**config.mk**
```make
export PLATFORM = asap7
export DESIGN_NAME = led_matrix_scan
export DESIGN_NICKNAME = d
export VERILOG_FILES = /design/src/rtl/led_matrix_scan.sv
export SDC_FILE = /design/constraint.sdc
export NUM_CORES = 1
export LEC_CHECK = 0
export ABC_AREA = 1
export BUFFER_PORTS_ARGS = -buffer_cell BUFx2_ASAP7_75t_R
export CAP_MARGIN = 5
export CORE_UTILIZATION = 55
export CORNER = WC
export DETAILED_ROUTE_END_ITERATION = 8
export PLACE_DENSITY = 0.85
export REMOVE_ABC_BUFFERS = 1
export SYNTH_ARGS = -nofsm -noshare
export SYNTH_HDL_FRONTEND = slang
export SYNTH_SLANG_ARGS = --single-unit
```
**constraint.sdc**
```tcl
# times in ps, capacitances in fF
create_clock -name clk -period 575 [get_ports clk]
set_input_delay 28.75 -clock clk [delete_from_list [all_inputs] [get_ports clk]]
set_output_delay 28.75 -clock clk [all_outputs]
set_load 5 [all_outputs]
```
**src/rtl/led_matrix_scan.sv**
```systemverilog
// Row-scanning driver for the 16x16 red/green LED matrix board.
// Snapshots a frame at the frame boundary, shifts each row out serially,
// latches it and holds the row enabled for DWELL cycles.
//
// Ports:
//   clk          system clock, rising edge
//   reset        synchronous active-high reset
//   RedPixels    red frame [row][col]
//   GrnPixels    green frame [row][col]
//   frame_valid  pulse: a new frame is stable on the pixel inputs
//   ser_red      serial red column data
//   ser_grn      serial green column data
//   ser_clk      column shift clock (drivers sample on rising edge)
//   ser_latch    one-cycle pulse transferring the shifted row
//   row_en       one-hot row enable, zero while blanked
//   frame_done   one-cycle pulse at the end of the row 15 dwell
module led_matrix_scan #(
    parameter int unsigned DWELL = 1000
) (
    input  logic              clk,
    input  logic              reset,
    input  logic [15:0][15:0] RedPixels,
    input  logic [15:0][15:0] GrnPixels,
    input  logic              frame_valid,
    output logic              ser_red,
    output logic              ser_grn,
    output logic              ser_clk,
    output logic              ser_latch,
    output logic [15:0]       row_en,
    output logic              frame_done
);

    localparam logic [15:0] DWELL_M1 = 16'(DWELL - 1);

    typedef enum logic [1:0] {
        S_FRAME,
        S_SHIFT,
        S_LATCH,
        S_DISPLAY
    } state_t;

    state_t            state_q;
    logic [3:0]        row_q;
    logic [4:0]        bit_q;
    logic [15:0]       dwell_q;
    logic              pending_q;
    logic [15:0][15:0] shadow_red_q;
    logic [15:0][15:0] shadow_grn_q;

    logic              ser_red_q;
    logic              ser_grn_q;
    logic              ser_clk_q;
    logic              ser_latch_q;
    logic [15:0]       row_en_q;
    logic              frame_done_q;

    // Column 15 goes out first; each column occupies two cycles.
    logic [3:0]        col;
    assign col = 4'd15 - bit_q[4:1];

    always_ff @(posedge clk) begin
        if (reset) begin
            state_q      <= S_FRAME;
            row_q        <= '0;
            bit_q        <= '0;
            dwell_q      <= '0;
            pending_q    <= 1'b1;
            shadow_red_q <= '0;
            shadow_grn_q <= '0;
            ser_red_q    <= 1'b0;
            ser_grn_q    <= 1'b0;
            ser_clk_q    <= 1'b0;
            ser_latch_q  <= 1'b0;
            row_en_q     <= '0;
            frame_done_q <= 1'b0;
        end else begin
            ser_red_q    <= 1'b0;
            ser_grn_q    <= 1'b0;
            ser_clk_q    <= 1'b0;
            ser_latch_q  <= 1'b0;
            row_en_q     <= '0;
            frame_done_q <= 1'b0;

            // A capture in FRAME overrides this set below.
            if (frame_valid) begin
                pending_q <= 1'b1;
            end

            unique case (state_q)
                S_FRAME: begin
                    if (pending_q || frame_valid) begin
                        shadow_red_q <= RedPixels;
                        shadow_grn_q <= GrnPixels;
                        pending_q    <= 1'b0;
                    end
                    row_q   <= '0;
                    bit_q   <= '0;
                    state_q <= S_SHIFT;
                end
                S_SHIFT: begin
                    ser_red_q <= shadow_red_q[row_q][col];
                    ser_grn_q <= shadow_grn_q[row_q][col];
                    ser_clk_q <= bit_q[0];
                    bit_q     <= bit_q + 5'd1;
                    if (bit_q == 5'd31) begin
                        state_q <= S_LATCH;
                    end
                end
                S_LATCH: begin
                    ser_latch_q <= 1'b1;
                    dwell_q     <= DWELL_M1;
                    state_q     <= S_DISPLAY;
                end
                S_DISPLAY: begin
                    row_en_q <= 16'(1) << row_q;
                    if (dwell_q == 16'd0) begin
                        if (row_q == 4'd15) begin
                            frame_done_q <= 1'b1;
                            state_q      <= S_FRAME;
                        end else begin
                            row_q   <= row_q + 4'd1;
                            bit_q   <= '0;
                            state_q <= S_SHIFT;
                        end
                    end else begin
                        dwell_q <= dwell_q - 16'd1;
                    end
                end
                default: begin
                    state_q <= S_FRAME;
                end
            endcase
        end
    end

    assign ser_red    = ser_red_q;
    assign ser_grn    = ser_grn_q;
    assign ser_clk    = ser_clk_q;
    assign ser_latch  = ser_latch_q;
    assign row_en     = row_en_q;
    assign frame_done = frame_done_q;

endmodule

```
After elaboration in Yosys (flattened, before gate mapping)

Index checks and enable logic that the tools add are counted.

Shifts and indexed selects: 1
Bitwise operators: 3
Eq/ne operators: 9
Magnitude comparators: 2
Reduce and logical (&&, ||, !) cells: 14
Add/subtract/negate cells: 4
Muxes and demuxes: 25

Operators with widths:

| kind                                               | count |
|---|---|
| binary-select mux 16 bit (select 4 bit)            | 2 |
| 2-to-1 mux 16 bit                                  | 3 |
| case mux 16 bit (2 select lines)                   | 1 |
| logical NOT 16 bit                                 | 1 |
| << shifter 1 x 4 -> 16 bit, first input constant   | 1 |
| subtractor 16 x 1 -> 16 bit, second input constant | 1 |
| case mux 5 bit (3 select lines)                    | 1 |
| < comparator 4 x 5 -> 1 bit, second input constant | 2 |
| 2-to-1 mux 5 bit                                   | 2 |
| binary-select mux 1 bit (select 4 bit)             | 2 |
| 2-to-1 mux 1 bit                                   | 8 |
| 2-to-1 mux 4 bit                                   | 2 |
| != test 2 bit, second input constant               | 4 |
| case mux 2 bit (4 select lines)                    | 1 |
| case mux 4 bit (2 select lines)                    | 1 |
| AND reduction 2 bit                                | 3 |
| AND reduction 3 bit                                | 2 |
| adder 5 x 1 -> 5 bit, second input constant        | 1 |
| == test 5 bit, second input constant               | 1 |
| adder 4 x 1 -> 4 bit, second input constant        | 1 |
| == test 2 bit, second input constant               | 2 |
| == test 4 bit, second input constant               | 1 |
| 2-to-1 mux 2 bit                                   | 2 |
| nonzero test 2 bit                                 | 2 |
| 8 further kinds                                    | 11 |

Register bits: 561
Output and inout bits: 21
Bits of input ports: 515
Logic and storage cells: 101

Depth between registers and ports, before layout

Gate-level depths: netlist (run 1).

Depth after elaboration: 4
Depth in mapped cells: 13
Depth with buffers taken out: 11

Least setup slack after synthesis (run 1)

OpenSTA, ideal clock, no wires.

Kind: reg2reg
From: register row_q[0]
To: register ser_grn_q, in the netlist ser_grn
Stages on the path, launching flop included: 13
Setup slack: 114.5 ps
Setup time: 29.9 ps
Clock period less this slack: 460.5 ps
Arrival: 430.6 ps
Buffers on the path: 2
Required time: 545.1 ps
Cell sequence: DFFHQNx1 > INVx2 > NOR2x2 > BUFx4f > BUFx3 > AOI22x1 > NAND3x1 > AOI21x1 > AOI21x1 > AOI21x1 > AOI21x1 > NAND2x1 > AOI21x1

Word-level cells in the longest chain between the ends: 4

Ends and longest elaborated chain:

| element                                 | line | text |
|---|---|---|
| start, declared                         | 43   | `logic [3:0] row_q;` |
| start signal, assigned                  | 121  | `row_q <= row_q + 4'd1;` |
| binary-select mux 16 bit (select 4 bit) | 102  | `ser_grn_q <= shadow_grn_q[row_q][col];` |
| 2-to-1 mux 16 bit (not written as such) | 102  |  |
| binary-select mux 1 bit (select 4 bit)  | 102  |  |
| 2-to-1 mux 1 bit (not written as such)  | 102  |  |
| end signal, assigned                    | 102  |  |
| end, declared                           | 51   | `logic ser_grn_q;` |

No other way between the ends. The select of a mux whose other input is x is not followed.
A chain may end at the register's enable or synchronous reset.

Final worst setup path (run 1)

From: register state_q[1]
To: register shadow_grn_q[17] in the netlist's numbering

Word-level cells in the longest chain between the ends: 2

Ends and longest elaborated chain:

| element                              | line | text |
|---|---|---|
| start, declared                      | 42   | `state_t state_q;` |
| start signal, assigned               | 63   | `state_q <= S_FRAME;` |
| start signal, assigned               | 98   | `state_q <= S_SHIFT;` |
| start signal, assigned               | 106  | `state_q <= S_LATCH;` |
| logical NOT 2 bit                    | 89   | `unique case (state_q)` |
| AND reduction 2 bit (no source line) | n/a  |  |
| end signal, assigned                 | 93   | `shadow_grn_q <= GrnPixels;` |
| end, declared                        | 48   | `logic [15:0][15:0] shadow_grn_q;` |

No other way between the ends.

==> results of run 1 <==
-- metal layers --
| layer | global-route usage (%) | part of all wire (%) |
|---|---|---|
| M7 | 0 | 0.10 |
| M6 | 0 | 0.081 |
| M5 | 4.88 | 7.1 |
| M4 | 3.91 | 13 |
| M3 | 32.4 | 52 |
| M2 | 32.5 | 28 |
-- cell families (layout without fill, tap and decap cells) --
kind of cell           after synthesis  count (layout)  synth area share [%]
buffers and inverters             1162            2636                  17.2
AO/OA/AOI/OAI                     1027            1027                  28.4
AND/OR/NAND/NOR                    826             826                  16.9
flip-flops                         561             561                  37.3
XOR/XNOR                             5               5                 0.183
-- worst min-delay path: stages --
cell and delay (ps):
BUFx2 23, BUFx2 28, BUFx2 29, OA211x2 47
-- layout make-up --
cell class	instances	area (sq um)	area share (%)
flip-flops and latches	561	164	28.9
repair buffers	2193	164	28.9
well taps	261	7.61	1.35
multi-input cells	1858	200	35.3
clock buffers	54	13.5	2.39
clock inverters	4	0.394	0.0696
inverters	385	17.2	3.03
-- flip-flops by register name, indices dropped and copies added, names as in the netlist --
register / flops
state_q: 2
shadow_grn_q: 256
row_q: 4
shadow_red_q: 256
row_en: 16
ser_latch: 1
frame_done: 1
ser_red: 1
bit_q: 5
ser_clk: 1
ser_grn: 1
pending_q: 1
dwell_q: 16
-- timing repair --
action | in CTS | in global routing
endpoints found under the hold margin | 513 | 260
hold buffers | 759 | 771
setup endpoints to repair | 0 | 2
setup buffers | 0 | 4
gates resized for setup | 0 | 6
-- power by group through the flow --
stage | Sequential, mW | Clock (mW) | Combinational, mW
after global placement | 1.31 | 0 | 1.02
after detailed placement | 1.31 | 0 | 1.02
after floorplan | 1.17 | 0 | 1.08
after global routing | 1.31 | 0.738 | 1.38
after CTS | 1.29 | 0.705 | 1.15
final | 1.30 | 0.723 | 1.35
-- metrics by stage --
stage	power, mW	setup TNS, ps	setup WS [ps]	hold slack (ps)	util, %
finish	3.37	0	12.0	5.78	71.5
global route	3.43	-6.12	-5.46	-2.00	71.5
CTS	3.14	0	1.22	-58.0	64.3
detailed placement	2.34	0	0.162	84.7	55.6
global placement	2.33	0	6.68	84.5	55.6
floorplan	2.25	-1366360	-2599	20.1	-
-- how the worst max path moves through the flow --
stage               depth (start not counted)       start          endpoint
finish                                      6  state_q[1]  shadow_grn_q[17]
global route                               12    row_q[0]           ser_red
CTS                                        12    row_q[0]           ser_red
detailed placement                         12    row_q[0]           ser_red
global placement                           12    row_q[0]           ser_red
floorplan                                   3  state_q[0]   shadow_grn_q[0]
-- placed cells by master, fill, tap and decap left out, drive strengths merged --
master  Yosys  routed
OAI21     111     111
AND2       12      12
NAND2     573     573
AOI211      3       3
OA22        6       6
DFFHQN    561     561
OAI22      14      14
OA211     512     512
AOI22     154     154
BUF       777    2247
INV       385     389
OR2        13      13
OA21       16      16
AND3       25      25
AOI21     201     201
XOR2        5       5
OR4         2       2
NAND3      16      16
AO21       10      10
NOR2      174     174
NOR3        3       3
OR3         8       8
==> results_dict.tcl, run 1 <==
set metrics [dict create \
    avgSynthCellArea_sq_um 0.123 \
    cp_slowest_stage_delay_ps 144 \
    comb_power_share_pct 40.0 \
    slew_violations 0 \
    p_seq_share_pct 38.6 \
    critPathSlowestCell "BUFx3" \
    overflow 0 \
    wl_m4_mm 1.95 \
    dr.pass1.iters 4 \
    reg2reg_slack_ps 12 \
    min_path_cells 4 \
    drt-initial-drc-count 972 \
    synth_seq_cells 561 \
    synth_commonest_cells "721 x BUFx2, 567 x NAND2x1, 561 x DFFHQNx1" \
    dp.cells 3724 \
    cp_max_fo 52 \
    clk_pin_slew_ps 23 \
    cp_cell_sequence "AND2x2, NAND2x2, BUFx3, NAND2x1, OA211x2, BUFx2" \
    grt_pass1_vias 32000 \
    synth_flop_cell "DFFHQNx1" \
    grt_max_degree 102 \
    io_pins 536 \
    routedWlPerCell_microns 2.80 \
    critPathBufInv 2 \
    worst-setup-path-type "reg2reg" \
    via_count 40000 \
    synth.distinct_cells 34 \
    cts.sinks 561 \
    nets 5548 \
    fin_crit_sh_pct 97.9 \
    num-fill-cells 2695 \
    cts_tree "built" \
    m3WireLength_mm 7.69 \
    hold_violations 0 \
    syn_to_final_growth_pct 28.9 \
    start_util_pct 55.5 \
    skew_ps 14.7 \
    via_per_inst 7.53 \
    synth_top_area_share_pct 37.3 \
    finalSetupViolations 0 \
    globalRouteTotalUtil_pct 15.2 \
    fin_area_sq_um 566 \
    cts.path.max_buffers 3 \
    hpwl_mm 7.28 \
    grt_pass1_wl_mm 17.7 \
    switching_share_pct 35.1 \
    power.leakage_nw 6770 \
    routabilityCongestion 0.584 \
    clock_latency_ps 136 \
    intPower_mw 2.18 \
    cts_root_buf "BUFx8" \
    cp-start-kind "flop" \
    status "completed" \
    power.density_nw_per_um2 5960 \
    worstPathArrival_ps 685 \
    worst_slew_pin_slew_ps 239 \
    seq_area_frac_synth_pct 37.3 \
    end_kind "flop" \
    wirelength_m2_mm 4.17 \
    hold_class "in2reg" \
    antenna_cells 0 \
    cap_violations 0 \
    ys_warn_count 1 \
    htreeDepth 2 \
    final_cells 5316 \
    hold_end "shadow_grn_q[35]" \
    switchingPower_mw 1.18 \
    max_freq_ghz 1.78 \
    yosysMostFrequentCell "BUFx2" \
    hp-start "GrnPixels[35]" \
    place_area_sq_um 440 \
    synth_top_area_cell "DFFHQNx1" \
    cp_data_required_time_ps 697 \
    cts_inserted_buffers 34 \
    rows 104 \
    reg2regPathDepth 6 \
    drive_gt1_share_pct 56.2 \
    timing.rr.start "state_q[1]" \
    slew-limit-headroom_pct 25.2 \
    ant_nets 0 \
    die_width_microns 30.3 \
    dieHeight_microns 30.3 \
    vdd_drop_max_uv 2690 \
    reg2reg_to "shadow_grn_q[17]" \
    synthTopCellsByArea "DFFHQNx1 37%, OA211x2 14%, BUFx2 12%, NAND2x1 11%, AOI21x1 5.3%" \
    p_clk_share_pct 21.4 \
    syn_area_sq_um 439 \
    numPortBuffers 535 \
    crit_family "simple AND/OR/NAND/NOR gates" \
    coreArea_sq_um 792 \
    wirelength_mm 14.9 \
    drc 0 \
    syn_inst 3581 \
    ys_async_sr_fraction_pct 0 \
    finalCriticalPeriod_ps 563 \
    dieArea_sq_um 915 \
]
(Power assumes the default switching activity.)
==> run 2: changes to the inputs <==
--- a/config.mk
+++ b/config.mk
@@ -13,6 +13,7 @@
 export DETAILED_ROUTE_END_ITERATION = 8
 export PLACE_DENSITY = 0.85
 export REMOVE_ABC_BUFFERS = 1
+export SLEW_MARGIN = 0
 export SYNTH_ARGS = -nofsm -noshare
 export SYNTH_HDL_FRONTEND = slang
 export SYNTH_SLANG_ARGS = --single-unit
==> constraint.sdc (replaced) <==
# times in ps, capacitances in fF
create_clock -name clk -period 650 [get_ports clk]
set_input_delay 32.5 -clock clk [delete_from_list [all_inputs] [get_ports clk]]
set_output_delay 32.5 -clock clk [all_outputs]
set_load 5 [all_outputs]
==> results_dict.tcl, run 2 (synthesized netlist as in run 1, its figures left out) <==
set metrics [dict create \
    syn_to_final_growth_pct 29.4 \
    utilization_pct 71.8 \
    grt_pass1_wl_mm 17.8 \
    dieArea_sq_um 915 \
    fin_area_sq_um 568 \
    cts_root_buf "BUFx8" \
    vdd_drop_max_uv 3090 \
    power.density_nw_per_um2 5270 \
    die_width_microns 30.3 \
    timing.rr.start "row_q[1]" \
    drc 0 \
    tns_ps 0 \
    place_area_sq_um 436 \
    overflow 0 \
    top_regs "shadow_grn_q: 256 flops, shadow_red_q: 256 flops" \
    rows 104 \
    wirelength_mm 15.1 \
    worstPathArrival_ps 747 \
    routabilityCongestion 0.564 \
    dr.pass1.iters 4 \
    fin_crit_sh_pct 96.5 \
    critPathLaunch "row_q[1]" \
    hold_class "in2reg" \
    final_cell_mix "2167 x BUFx2, 567 x NAND2x1, 556 x DFFHQNx1, 512 x OA211x2, 376 x INVx1" \
    hold_slack_ps -3.28 \
    antenna_cells 0 \
    drt-initial-drc-count 1122 \
    power.leakage_nw 6750 \
    via_per_inst 7.59 \
    via_count 40600 \
    clk_pin_slew_ps 27 \
    hold_violations 1 \
    dieHeight_microns 30.3 \
    drive_gt1_share_pct 56.4 \
    grt_max_degree 137 \
    coreArea_sq_um 792 \
    finalSetupViolations 0 \
    globalRouteTotalUtil_pct 15.2 \
    final_common_cell "BUFx2" \
    cp_max_fo 22 \
    htreeDepth 1 \
    start_util_pct 55.5 \
    violations "hold timing" \
    hpwl_mm 7.16 \
    hp-start "reset" \
    io_pins 536 \
    slew_violations 0 \
    final_cells 5344 \
    nets 5573 \
    rsz0062_at_grt "false" \
    dp.cells 3688 \
    wirelength_m2_mm 4.11 \
    skew_ps 20.5 \
    cap_violations 0 \
    cts.sinks 561 \
    clock_latency_ps 159 \
    cp-start-kind "flop" \
    worst-setup-path-type "reg2reg" \
    wl_m4_mm 1.94 \
    cts_tree "built" \
    end_kind "flop" \
    max_freq_ghz 1.59 \
    cts_inserted_buffers 31 \
    status "finished with violations" \
    finalCriticalPeriod_ps 628 \
    cp_data_required_time_ps 770 \
    grt_pass1_vias 32400 \
    worst_slew_pin_slew_ps 298 \
    num-fill-cells 2654 \
    cts.path.max_buffers 3 \
    cts_setup_buffers 0 \
    slew-limit-headroom_pct 6.77 \
    m3WireLength_mm 7.90 \
    numPortBuffers 535 \
    ant_nets 0 \
    routedWlPerCell_microns 2.83 \
]
[run 2: cell count changes in the layout (fill, tap and decap cells not counted), moves of 2 or more]
cell / before / now
BUFx2: 2122 / 2167
BUFx8: 5 / 3
BUFx4f: 7 / 1
BUFx24: 2 / 5
BUFx6f: 41 / 25
BUFx10: 1 / 3
INVx6: 2 / 5
BUFx16f: 32 / 28
CKINVDCx5p33: 0 / 2
BUFx3: 30 / 24
INVx3: 2 / 5
[run 2: repair_timing]
action,CTS,global route
hold endpoints to repair,549,332
hold buffers,750,848
gates resized for setup,0,1
setup endpoints to repair,0,1
[run 2: metrics by stage]
step,worst slack (ps),power (mW)
after global routing,7.84,3.04
final,22.5,2.99
after floorplan,-2524,2.08
after CTS,34.4,2.77
after detailed placement,48.9,2.05
after global placement,53.1,2.04
[run 2: report_power, final]
group / leakage (nW) / total, mW / internal, mW / switching (mW)
Combinational: 4860 / 1.18 / 0.553 / 0.624
Clock: 305 / 0.660 / 0.342 / 0.317
Sequential: 1580 / 1.15 / 1.03 / 0.121
Total: 6750 / 2.99 / 1.93 / 1.06
[run 2: final timing paths]
check | to | slack (ps) | cells past startpoint
setup / recovery | ser_grn | 22 | 11
hold / removal | bit_q[3] | -3 | 6
setup reg to reg | ser_grn | 22 | 11
hold reg to reg | dwell_q[1] | 96 | 1
[run 2: worst max-delay path: stages (launching register included)]
cell	delay (ps)
DFFHQNx2	127
INVx4	46
NOR2x1	76
BUFx5	98
AOI22x1	32
AOI21x1	33
OAI21x1	21
AOI21x1	33
OAI21x1	35
NAND2x1	41
NAND2x1	21
AOI21x1	18
[run 2: cell type report]
cell class / count / area [sq um] / share of cell area (%)
Sequential cell: 561 / 164 / 28.8
Tap cell: 261 / 7.61 / 1.34
Inverter: 385 / 17.2 / 3.02
Clock buffer: 43 / 12.6 / 2.23
Clock inverter: 15 / 2.67 / 0.470
Timing Repair Buffer: 2221 / 164 / 29.0
Multi-Input combinational cell: 1858 / 200 / 35.2
[run 2: routing by layer]
layer	up-vias	part of all wire, %	track usage [%]
M3	4479	52	32.3
M4	972	13	3.86
M6	8	0.046	0
M7	-	0.11	0
M5	16	7.4	5.59
M1	14300	-	-
M2	20800	27	32.1
==> run 3: changes to the inputs <==
--- a/config.mk
+++ b/config.mk
@@ -8,10 +8,10 @@
 export ABC_AREA = 1
 export BUFFER_PORTS_ARGS = -buffer_cell BUFx2_ASAP7_75t_R
 export CAP_MARGIN = 5
-export CORE_UTILIZATION = 55
+export CORE_UTILIZATION = 45
 export CORNER = WC
 export DETAILED_ROUTE_END_ITERATION = 8
-export PLACE_DENSITY = 0.85
+export PLACE_DENSITY = 0.73
 export REMOVE_ABC_BUFFERS = 1
 export SLEW_MARGIN = 0
 export SYNTH_ARGS = -nofsm -noshare
==> constraint.sdc (replaced) <==
# times in ps, capacitances in fF
create_clock -name clk -period 696 [get_ports clk]
set_input_delay 34.8 -clock clk [delete_from_list [all_inputs] [get_ports clk]]
set_output_delay 34.8 -clock clk [all_outputs]
set_load 5 [all_outputs]
==> results_dict.tcl, run 3 (synthesized netlist as in run 1, its figures left out) <==
set metrics [dict create \
    nets 5518 \
    hpwl_mm 7.53 \
    use_m4_pct 3.19 \
    end_kind "flop" \
    drt-initial-drc-count 870 \
    cp_data_required_time_ps 818 \
    drc 0 \
    max_freq_ghz 1.59 \
    p_clk_share_pct 22.6 \
    hold_class "in2reg" \
    slew_violations 0 \
    power.density_nw_per_um2 4870 \
    rsz0062_at_grt "false" \
    dieArea_sq_um 1100 \
    switchingPower_mw 0.938 \
    clock_latency_ps 137 \
    cts_tree "built" \
    cp_max_fo 41 \
    htreeDepth 2 \
    cts_root_buf "BUFx8" \
    fin_area_sq_um 565 \
    dp.cells 3714 \
    top_regs "shadow_grn_q: 256 flops, shadow_red_q: 256 flops" \
    via_count 37800 \
    rows 115 \
    use_m2_pct 27.9 \
    intPower_mw 1.81 \
    io_pins 536 \
    fin_crit_sh_pct 90.4 \
    ant_nets 0 \
    syn_to_final_growth_pct 28.7 \
    tns_ps 0 \
    cts.path.max_buffers 3 \
    overflow 0 \
    grt_max_degree 132 \
    worst_slew_pin_slew_ps 237 \
    grt_pass1_vias 30900 \
    comb_power_share_pct 38.6 \
    dieHeight_microns 33.2 \
    switching_share_pct 34.1 \
    start_util_pct 45.4 \
    worstPathArrival_ps 751 \
    status "completed" \
    worst-setup-path-type "reg2reg" \
    grt_use_m3_pct 25.5 \
    wirelength_mm 13.1 \
    globalRouteTotalUtil_pct 12.3 \
    p_seq_share_pct 38.8 \
    finalCriticalPeriod_ps 629 \
    power.leakage_nw 6710 \
    drive_gt1_share_pct 55.9 \
    final_common_cell "BUFx2" \
    dr.pass1.iters 5 \
    grt_busiest_layer "M2" \
    vdd_drop_max_uv 2570 \
    cts_setup_buffers 0 \
    cts_inserted_buffers 35 \
    cp-start-kind "flop" \
    utilization_pct 58.4 \
    routabilityCongestion 0.579 \
    final_cells 5314 \
    routedWlPerCell_microns 2.47 \
    min_path_cells 4 \
    cap_violations 0 \
    via_per_inst 7.11 \
    reg2reg_slack_ps 67 \
    final_cell_mix "2111 x BUFx2, 567 x NAND2x1, 556 x DFFHQNx1, 512 x OA211x2, 376 x INVx1" \
    coreArea_sq_um 967 \
    skew_ps 15.7 \
    finalSetupViolations 0 \
    cts.sinks 561 \
    hold_violations 0 \
    slew-limit-headroom_pct 26.1 \
    reg2regPathDepth 11 \
    numPortBuffers 535 \
    clk_pin_slew_ps 25 \
    grt_pass1_wl_mm 17.2 \
    place_area_sq_um 437 \
    die_width_microns 33.2 \
    antenna_cells 0 \
]
[run 3: cell types whose count changed in the layout (fill, tap and decap cells not counted), moves of 2 or more]
cell	before	now
BUFx2	2167	2111
BUFx3	24	14
BUFx4f	1	7
BUFx5	8	13
INVx6	5	1
BUFx16f	28	31
BUFx8	3	5
INVx3	5	3
[run 3: layout make-up]
| class | instances | area (sq um) |
|---|---|---|
| fillers | 3986 | 402 |
| multi-input cells | 1858 | 200 |
| flip-flops and latches | 561 | 164 |
| repair buffers | 2162 | 161 |
| inverters | 385 | 17.2 |
| clock buffers | 52 | 13.9 |
| well taps | 288 | 8.40 |
| clock inverters | 8 | 1.57 |
[run 3: power groups by stage]
stage          Combinational, mW  Clock, mW  Sequential, mW
6_report                    1.06      0.622            1.07
5_1_grt                     1.11      0.643            1.08
4_1_cts                    0.933      0.622            1.06
3_5_place_dp               0.833          0            1.09
3_3_place_gp               0.829          0            1.09
2_1_floorplan               1.01          0           0.998
[run 3: per-stage QoR]
stage / total power, mW / worst slack (ps) / hold WS (ps)
6_report: 2.75 / 66.6 / 7.24
5_1_grt: 2.83 / 40.5 / -2.52
4_1_cts: 2.62 / 70.5 / -59.7
3_5_place_dp: 1.92 / 76.7 / 90.8
3_3_place_gp: 1.92 / 77.9 / 90.6
2_1_floorplan: 2.01 / -2478 / 26.1
[run 3: what timing repair did]
item	CTS	global route
hold buffers	756	783
resized for setup	0	0
hold endpoints to repair	521	269
[run 3: per-layer routing]
| metal | share of wire [%] | routed length (microns) |
|---|---|---|
| M2 | 33 | 4360 |
| M3 | 51 | 6770 |
| M4 | 11 | 1420 |
| M5 | 4.4 | 578 |
| M6 | 0.023 | 3 |
| M7 | 0.061 | 8 |
[run 3: worst paths after layout]
check / start / endpoint
setup reg to reg: row_q[1] / ser_red
setup / recovery: row_q[1] / ser_red
hold reg to reg: dwell_q[1] / dwell_q[1]
hold / removal: RedPixels[217] / shadow_red_q[217]
[run 3: critical path, stage by stage (launching register included)]
cell and delay [ps]:
DFFHQNx2 136, INVx4 70, NOR2x1 47, BUFx6f 52, AOI22x1 60, AOI21x1 29
OAI21x1 33, AOI21x1 27, OAI21x1 31, NAND2x1 25, NAND2x1 25, AOI21x1 15
